### src/rtl/regfile_pkg.sv
// -----------------------------------------------------------------------------
// regfile_pkg
// Shared definitions for the multi-port register file:
//   - default register width and address width
//   - ZERO_REG, the hardwired-zero register index
//   - last_hit(): picks the highest-indexed asserted port from a hit vector,
//     which is how same-address write conflicts are resolved
// -----------------------------------------------------------------------------
package regfile_pkg;

  localparam int DATA_W_DEF = 32;
  localparam int ADDR_W_DEF = 5;
  localparam int ZERO_REG   = 0;

  // Upper bound on write ports handled by last_hit(); NUM_WR must not exceed it.
  localparam int MAX_PORTS  = 16;

  // Returns the highest set bit position of hits, or -1 when none is set.
  function automatic int last_hit(input logic [MAX_PORTS-1:0] hits);
    int idx;
    idx = -1;
    for (int p = 0; p < MAX_PORTS; p++) begin
      if (hits[p]) idx = p;
    end
    return idx;
  endfunction

endpackage

### src/rtl/regfile_scoreboard.sv
// -----------------------------------------------------------------------------
// regfile_scoreboard
// One busy bit per register plus a registered popcount of those bits.
// A write clears the target's bit, a claim sets it; when both hit the same
// register in one cycle the claim wins (newer producer supersedes the old).
// Register 0 is never busy.
//
// Ports:
//   clk, rst       clock, asynchronous active-low reset
//   we, wa         write-port enables / packed addresses (busy-clear sources)
//   claim_valid    reserve claim_addr for a pending producer
//   claim_addr     register to reserve
//   busy           busy vector, one bit per register
//   busy_count     number of busy registers, updated with the busy bits
// -----------------------------------------------------------------------------
module regfile_scoreboard
  import regfile_pkg::*;
#(
  parameter int ADDR_W = ADDR_W_DEF,
  parameter int NUM_WR = 2
) (
  input  logic                     clk,
  input  logic                     rst,
  input  logic [NUM_WR-1:0]        we,
  input  logic [NUM_WR*ADDR_W-1:0] wa,
  input  logic                     claim_valid,
  input  logic [ADDR_W-1:0]        claim_addr,
  output logic [2**ADDR_W-1:0]     busy,
  output logic [ADDR_W:0]          busy_count
);

  localparam int DEPTH = 2**ADDR_W;

  logic [DEPTH-1:0] r_busy;
  logic [DEPTH-1:0] w_busy_next;
  logic [ADDR_W:0]  r_count;
  logic [ADDR_W:0]  w_count_next;

  // Clears first, then the claim, so a claim overrides a same-cycle write.
  // NOTE: combinational blocks use blocking '=' and assign every output a
  // default before any conditional logic, so no latch can be inferred.
  always_comb begin
    w_busy_next = r_busy;
    for (int p = 0; p < NUM_WR; p++) begin
      if (we[p]) w_busy_next[wa[p*ADDR_W +: ADDR_W]] = 1'b0;
    end
    if (claim_valid) w_busy_next[claim_addr] = 1'b1;
    w_busy_next[ZERO_REG] = 1'b0;

    // Count the next-state bits so busy_count lands on the same edge.
    w_count_next = '0;
    for (int a = 0; a < DEPTH; a++) begin
      w_count_next = w_count_next + {{ADDR_W{1'b0}}, w_busy_next[a]};
    end
  end

  // NOTE: sequential state is updated with non-blocking '<=' so every flop
  // samples pre-edge values regardless of statement order.
  always_ff @(posedge clk or negedge rst) begin
    if (!rst) begin
      r_busy  <= '0;
      r_count <= '0;
    end else begin
      r_busy  <= w_busy_next;
      r_count <= w_count_next;
    end
  end

  assign busy       = r_busy;
  assign busy_count = r_count;

endmodule

### src/rtl/regfile_mp.sv
// -----------------------------------------------------------------------------
// regfile_mp
// Parametrised multi-port register file with hardwired-zero register 0,
// prioritised multi-port writes (highest-indexed port wins on a conflict)
// and a per-register busy scoreboard for multi-cycle producers.
//
// Build option: define REGFILE_BYPASS_EN to forward same-cycle write data to
// matching read ports (and mask their busy flag unless a claim also targets
// that register). Without it, reads see array contents only.
//
// Ports:
//   clk, rst       clock, asynchronous active-low reset
//   rd_addr        NUM_RD packed read addresses
//   rd_data        NUM_RD packed read data (combinational)
//   rd_busy        busy flag of each read address
//   we, wa, wd     NUM_WR write enables / packed addresses / packed data
//   claim_valid    reserve claim_addr for a pending producer
//   claim_addr     register to reserve
//   busy_count     number of registers currently reserved
// -----------------------------------------------------------------------------
module regfile_mp
  import regfile_pkg::*;
#(
  parameter int DATA_W = DATA_W_DEF,
  parameter int ADDR_W = ADDR_W_DEF,
  parameter int NUM_RD = 2,
  parameter int NUM_WR = 2
) (
  input  logic                     clk,
  input  logic                     rst,
  input  logic [NUM_RD*ADDR_W-1:0] rd_addr,
  output logic [NUM_RD*DATA_W-1:0] rd_data,
  output logic [NUM_RD-1:0]        rd_busy,
  input  logic [NUM_WR-1:0]        we,
  input  logic [NUM_WR*ADDR_W-1:0] wa,
  input  logic [NUM_WR*DATA_W-1:0] wd,
  input  logic                     claim_valid,
  input  logic [ADDR_W-1:0]        claim_addr,
  output logic [ADDR_W:0]          busy_count
);

  localparam int DEPTH = 2**ADDR_W;

  logic [DATA_W-1:0] r_mem [DEPTH];
  logic [DEPTH-1:0]  w_busy;
  logic [DEPTH-1:0]  w_wr_en;
  logic [DATA_W-1:0] w_wr_data [DEPTH];

  // Per-register write select: the highest-indexed port targeting it wins.
  always_comb begin
    logic [MAX_PORTS-1:0] v_hits;
    int                   v_idx;
    for (int a = 0; a < DEPTH; a++) begin
      w_wr_en[a]   = 1'b0;
      w_wr_data[a] = '0;
      v_hits       = '0;
      for (int p = 0; p < NUM_WR; p++) begin
        v_hits[p] = we[p] && (wa[p*ADDR_W +: ADDR_W] == ADDR_W'(a));
      end
      v_idx = last_hit(v_hits);
      for (int p = 0; p < NUM_WR; p++) begin
        if (p == v_idx) begin
          w_wr_en[a]   = 1'b1;
          w_wr_data[a] = wd[p*DATA_W +: DATA_W];
        end
      end
    end
    w_wr_en[ZERO_REG] = 1'b0;
  end

  // NOTE: the array is built from flops, not a RAM macro, so it takes the
  // asynchronous reset; a reset mid-operation must leave nothing behind.
  always_ff @(posedge clk or negedge rst) begin
    if (!rst) begin
      for (int a = 0; a < DEPTH; a++) r_mem[a] <= '0;
    end else begin
      for (int a = 0; a < DEPTH; a++) begin
        if (w_wr_en[a]) r_mem[a] <= w_wr_data[a];
      end
    end
  end

  regfile_scoreboard #(
    .ADDR_W (ADDR_W),
    .NUM_WR (NUM_WR)
  ) u_scoreboard (
    .clk         (clk),
    .rst         (rst),
    .we          (we),
    .wa          (wa),
    .claim_valid (claim_valid),
    .claim_addr  (claim_addr),
    .busy        (w_busy),
    .busy_count  (busy_count)
  );

  always_comb begin
    logic [ADDR_W-1:0] v_addr;
`ifdef REGFILE_BYPASS_EN
    logic [MAX_PORTS-1:0] v_hits;
    int                   v_idx;
`endif
    rd_data = '0;
    rd_busy = '0;
    for (int i = 0; i < NUM_RD; i++) begin
      v_addr = rd_addr[i*ADDR_W +: ADDR_W];
      if (v_addr != ADDR_W'(ZERO_REG)) begin
        rd_data[i*DATA_W +: DATA_W] = r_mem[v_addr];
        rd_busy[i]                  = w_busy[v_addr];
`ifdef REGFILE_BYPASS_EN
        v_hits = '0;
        for (int p = 0; p < NUM_WR; p++) begin
          v_hits[p] = we[p] && (wa[p*ADDR_W +: ADDR_W] == v_addr);
        end
        v_idx = last_hit(v_hits);
        for (int p = 0; p < NUM_WR; p++) begin
          if (p == v_idx) begin
            rd_data[i*DATA_W +: DATA_W] = wd[p*DATA_W +: DATA_W];
            // The forwarded write retires the old producer; only a
            // same-cycle claim keeps the register reserved.
            rd_busy[i] = w_busy[v_addr] && claim_valid && (claim_addr == v_addr);
          end
        end
`endif
      end
    end
  end

endmodule

### config.mk
export PLATFORM = ihp-sg13g2
export DESIGN_NAME = regfile_mp
export DESIGN_NICKNAME = d
export VERILOG_FILES = /design/src/rtl/regfile_pkg.sv /design/src/rtl/regfile_scoreboard.sv /design/src/rtl/regfile_mp.sv
export SDC_FILE = /design/constraint.sdc
export NUM_CORES = 2
export LEC_CHECK = 0
export ABC_AREA = 1
export BUFFER_PORTS_ARGS = -buffer_cell sg13g2_buf_4
export CAP_MARGIN = 20
export CELL_PAD_IN_SITES_DETAIL_PLACEMENT = 1
export CELL_PAD_IN_SITES_GLOBAL_PLACEMENT = 1
export CORE_UTILIZATION = 55
export CTS_BUF_LIST = sg13g2_buf_2
export CTS_CLUSTER_DIAMETER = 150
export DETAILED_ROUTE_END_ITERATION = 7
export PLACE_DENSITY = 0.9
export SYNTH_ARGS = -nofsm -noshare
export SYNTH_HDL_FRONTEND = slang
export SYNTH_HIERARCHICAL = 1
export SYNTH_SLANG_ARGS = --single-unit
### constraint.sdc
create_clock -name clk -period 7.4 [get_ports clk]
set_clock_uncertainty 0.2 [all_clocks]
set_input_delay 1.48 -clock clk [delete_from_list [all_inputs] [get_ports clk]]
set_output_delay 1.48 -clock clk [all_outputs]
set_load 0.01 [all_outputs]
Word-level counts from Yosys, hierarchy flattened
Index checks and enable logic that the tools add are counted.
W data, S select, Z words.
{ "op_classes": {"addsub": 30, "n_lt_le_gt_ge": 10, "n_eq_ne": 93, "mux": 209, "n_bitwise": 7, "reduce_logical": 98} }
{ "op_table": {"columns": ["operator", "count"], "rows": [
  ["$mux W32", 133],
  ["$eq A2 B32 Y1 const A", 31],
  ["$logic_not A32 Y1", 31],
  ["$bmux W32 S5", 2],
  ["$add A6 B1 Y6", 29],
  ["$eq A5 B5 Y1 const B", 32],
  ["$eq A5 B4 Y1 const B", 16],
  ["$mux W1", 69],
  ["$logic_and A1 B1 Y1", 65],
  ["$and A32 B32 Y32", 2],
  ["$not A32 Y32", 2],
  ["$eq A5 B3 Y1 const B", 8],
  ["$or A32 B32 Y32", 1],
  ["$lt A5 B6 Y1 const B", 5],
  ["$eq A5 B2 Y1 const B", 4],
  ["$demux W1 S5", 3],
  ["$ge A5 B1 Y1 const B", 3],
  ["$ge A6 B6 Y1 const B", 2],
  ["$not A5 Y6", 2],
  ["$bmux W1 S5", 2],
  ["$eq A5 B1 Y1 const B", 2],
  ["$reduce_bool A5 Y1", 2],
  ["$add A1 B1 Y2", 1]
]} }
{ "word_totals": {"regBits": 1029, "input_bits": 94, "out_inout_bits": 72, "word_cells": 480} }

Longest topological paths before layout
{ "depth": {"depth_word": 41, "ltp_mapped": 35, "mapped_depth_nobuf": 35} }

By module
Netlist, hierarchy kept.
{ "modules_own_cells": {"columns": ["module", "n_inst", "cells_each", "area_per_inst_um2", "seq_area_each_um2"], "rows": [
  ["regfile_mp", 1, 10301, 138563.4, 48596.9],
  ["regfile_scoreboard", 1, 486, 5880.3, 1763.6]
]} }

Worst setup path before layout
OpenSTA, ideal clock, no wires.
{ "synth_path": {"path_type": "in2reg", "startpoint": "input wa[8]", "endpoint": "register u_scoreboard.r_count[3] (netlist: u_scoreboard/busy_count[3])", "setup_time_ns": 0.118, "t_arrival_ns": 3.678, "t_required_ns": 7.082, "setup_slack_ns": 3.403, "path_stages": 31, "path_buffers": 1, "cell_sequence": "buf_16 > nor3_2 > nand2_2 > nor2b_1 > nor2b_2 > nand2_2 > nand2_2 > nand2_2 > o21ai_1 > xor2_1 > inv_1 > nand2_2 > nand2_2 > xor2_1 > xnor2_1 > xnor2_1 > nand2_2 > nand3_1 > inv_2 > nor2_2 > nand2_2 > nand2_1 > nand2_1 > nand2_1 > nand2b_2 > nand2_2 > o21ai_1 > nand2_2 > nand2_2 > nand2_1 > nand2_1"} }
{ "synth_between": {"elab_chain_len": 39, "word_cells_on_any_way": 40, "cone_classes": "add/sub: 30; order compare: 2; mux: 4; bitwise: 3; reduce/logical: 1"} }
{ "synth_rtl": {"columns": ["element", "line_no", "rtl"], "rows": [
  ["start, declared", "regfile_mp.sv:35", "input logic [NUM_WR*ADDR_W-1:0] wa,"],
  ["$lt A5 B6 Y1 (not written as such) or $ge A5 B1 Y1 (tied branches)", "regfile_scoreboard.sv:45", "if (we[p]) w_busy_next[wa[p*ADDR_W +: ADDR_W]] = 1'b0;"],
  ["$logic_and A1 B1 Y1 (not written as such)", "regfile_scoreboard.sv:45", null],
  ["$mux W1 (not written as such)", "regfile_scoreboard.sv:45", null],
  ["$demux W1 S5 (*)", "regfile_scoreboard.sv:45", null],
  ["$not A32 Y32 (no line) (*)", null, null],
  ["$and A32 B32 Y32 (no line) (*)", null, null],
  ["$mux W32 (*)", "regfile_scoreboard.sv:45", null],
  ["$or A32 B32 Y32 (no line)", null, null],
  ["$mux W32 (*)", "regfile_scoreboard.sv:47", "if (claim_valid) w_busy_next[claim_addr] = 1'b1;"],
  ["$add A1 B1 Y2", "regfile_scoreboard.sv:53", "w_count_next = w_count_next + {{ADDR_W{1'b0}}, w_busy_next[a]};"],
  ["$add A6 B1 Y6 (28 in series)", "regfile_scoreboard.sv:53", null],
  ["$add A6 B1 Y6 (*)", "regfile_scoreboard.sv:53", null],
  ["net u_scoreboard.w_count_next[3]", "regfile_scoreboard.sv:37", "logic [ADDR_W:0] w_count_next;"],
  ["end signal, assigned", "regfile_scoreboard.sv:65", "r_count <= w_count_next;"],
  ["end, declared", "regfile_scoreboard.sv:36", "logic [ADDR_W:0] r_count;"]
]} }
The timed path passes the listed nets; every way through them passes the cells marked *.
A chain may end at the register's enable or synchronous reset.

Worst setup path in the final report
{ "layout_path": {"startpoint": "input rd_addr[0]", "endpoint": "output rd_data[16]"} }
{ "layout_between": {"elab_chain_len": 5, "word_cells_on_any_way": 6, "cone_classes": "mux: 4; bitwise: 1; reduce/logical: 1"} }
{ "layout_rtl": {"columns": ["element", "line_no", "rtl"], "rows": [
  ["start, declared", "regfile_mp.sv:31", "input logic [NUM_RD*ADDR_W-1:0] rd_addr,"],
  ["$not A5 Y6 (not written as such)", "regfile_mp.sv:108", "rd_data[i*DATA_W +: DATA_W] = r_mem[v_addr];"],
  ["$bmux W32 S5", "regfile_mp.sv:108", null],
  ["$mux W32 (not written as such) (2 in series)", "regfile_mp.sv:108", null],
  ["$mux W32 (*)", "regfile_mp.sv:107", "if (v_addr != ADDR_W'(ZERO_REG)) begin"],
  ["end, declared", "regfile_mp.sv:32", "output logic [NUM_RD*DATA_W-1:0] rd_data,"]
]} }
Mark *: on every way between the ends. The rest lies on a longest branch, timed or not. The select of a mux whose other input is x is not followed.

==> summary.md <==
| Metric | Value |
|---|---|
| F_max | between 150 and 200 MHz |
| # Max-Cap Violations | 0 |
| Placed instance area | between 0.1 and 0.15 mm2 |
| Post-CTS resize count | 0 |
| Pre-Repair DR Iteration Count | 6 |
| First-pass GRT wire length | ~690000 um |
| Grt ovf | 0 |
| Setup crit start kind | primary input |
| # IOs | ~170 |
| Setup WS pre-CTS | around 1.6 ns |
| Area growth syn-to-layout | -4.910% |
| Die H | 547.5 um |
| Vias in the first global route | about 79000 |
| Final worst-path setup slack | ~1.4 ns |
| Setup bufs post-CTS | 0 |
| Worst Tran Pin Value | about 0.85 ns |
| CTS buffer count | approximately 180 |
| Total number of vias | 83690 |
| Largest net degree at the start of global routing | 17 |
| Routed wl Metal3 | about 220000 um |
| Final Hold Viols | 0 |
| Total GRT Usage | 0.2027 |
| Setup violations, final | 0 |
| Hold Buf Count CTS | 0 |
| CTS max path bufs | 4 |
| Crit path DAT | 4.32 ns |
| Routed wire per std cell | 42.80 um |
| Commonest non-fill, non-tap cell in the layout | nand2_1 |
| Final WL | 490200 um |
| Hold crit path type | reg -> reg |
| Via/cell ratio | 7.306 |
| CP Class | in -> out |
| Worst Path Max Fanout | 8 |
| CTS tree | done |
| Final TNS setup | 0 ns |
| Syn_nets | approximately 11000 |
| Final Max Tran Viols | 0 |
| Max transition margin | 0.6621 |
| CTS clock-pin slew for the worst setup and hold paths | 0.09 ns |
| Port-buffer cells | 164 |
| Antenna violations before repair | 5 |
| Synth Warn # | 4 |
| Peak VDD IR | ~7.4 mV |
| Gpl congestion | between 0.6 and 0.7 |
| Nets | approximately 12000 |
| Mapped Area | around 0.14 mm2 |
| Root buf cell | buf_2 |
| Metal2 WL | between 200000 and 250000 um |
| Violated checks | max-fanout violations |
| Die W | between 500 and 600 um |
| Syn Area/Cell | 13.39 um2 |
| Core area | between 0.2 and 0.3 mm2 |
| Tmin final | 5.997 ns |
| Critical path endpoint category | output port |
| Data required time of the critical path | about 5.7 ns |
| Well Taps | 0 |
| Clock Latency Late Sink | 0.87 ns |
| Std cell rows | 135 |
| Die area | 0.2997 mm2 |
| Tcrit/Tclk final | 0.8104 |
| ANT nets after route | 0 |
| Max-fanout violation count | 1 |
| Gate Count Post-Synth | approximately 11000 |
| H-Tree Depth | 5 |
| RSZ-0062 raised after global routing | no |
| Iteration-0 DRC Markers | between 9000 and 10000 |
| DP HPWL | between 300000 and 400000 um |
| Filler Cells Inserted | between 15000 and 20000 |
| Pwr dens | 113.7 mW/mm2 |
| CTS Sinks | around 1000 |
| Most frequent cells in the layout | 3420 x nand2_1, 1650 x nand3_1, 1374 x buf_1, 1028 x dfrbpq_1, 844 x nand2_2 |
| FF-to-FF setup slack | roughly 4.3 ns |
| Final instance area | roughly 0.14 mm2 |
| DRC Markers | 0 |
| Starting density of the core | 0.5527 |
| Share of cells above drive strength 1 | 0.1229 |
| Hold slack final | about 0.13 ns |
| Status | finished, violations left |
| Leakage | 6966 nW |
| Metal4 wire length | between 60000 and 70000 um |
==> critical path: stages <==
cell,delay [ns]
buf_4,0.11
buf_1,0.21
buf_1,0.24
buf_1,0.21
buf_1,0.22
buf_1,0.26
buf_1,0.25
buf_1,0.21
buf_1,0.21
buf_1,0.20
nand2_1,0.09
o21ai_1,0.05
nand2_1,0.07
nand3_1,0.06
nand2_1,0.06
nor2b_1,0.08
nor2_1,0.06
nor2_1,0.10
buf_4,0.13
==> layout make-up <==
type,count,area (um2),share of cell area
antenna,3,16.33,0.0001189
clock buffer,179,1624,0.01182
clock inverter,1,10.89,0.00007926
inverter,582,3346,0.02436
multi-input combinational,8115,69560,0.5064
sequential,1028,50360,0.3667
tie,1,7.258,0.00005284
timing repair buffer,1546,12430,0.09046
==> report_power, final <==
group / switching, W / total, W / internal, W
clock: 0.00141 / 0.00190 / 0.000493
combinational: 0.00232 / 0.00378 / 0.00145
sequential: 0.000770 / 0.00994 / 0.00917
total: 0.00450 / 0.0156 / 0.0111
==> stage by stage <==
step	cells	utilization	total power [W]
global placement	11270	0.5192	0.01346
CTS	11450	0.5255	0.01537
floorplan	10790	-	0.01261
detailed placement	11270	0.5192	0.01375
finish	11460	0.5255	0.01562
global route	11460	0.5255	0.01611
==> registers in the layout (all words and copies together) (netlist names) <==
| register | flops |
|---|---|
| u_scoreboard/busy | 31 |
| r_mem | 992 |
| u_scoreboard/busy_count | 5 |
==> metal layers <==
metal	share of wire	global-route usage	vias to the layer above
Metal1	-	-	36420
Metal5	0.010	0.003226	-
Metal3	0.45	0.3267	6680
Metal2	0.41	0.4502	40170
Metal4	0.13	0.04444	422
==> path summary, 6_finish.rpt <==
| path | from | end | cells after the start |
|---|---|---|---|
| worst max-delay path | rd_addr[0] | rd_data[16] | 19 |
| worst min-delay path | r_mem[956] | r_mem[956] | 2 |
| worst max register to register | u_scoreboard/busy[5] | u_scoreboard/busy_count[3] | 28 |
| worst min register to register | r_mem[956] | r_mem[956] | 2 |
| max in group asynchronous | rst | r_mem[108] | 8 |
| min in group asynchronous | rst | r_mem[719] | 2 |
(Power assumes the default switching activity.)
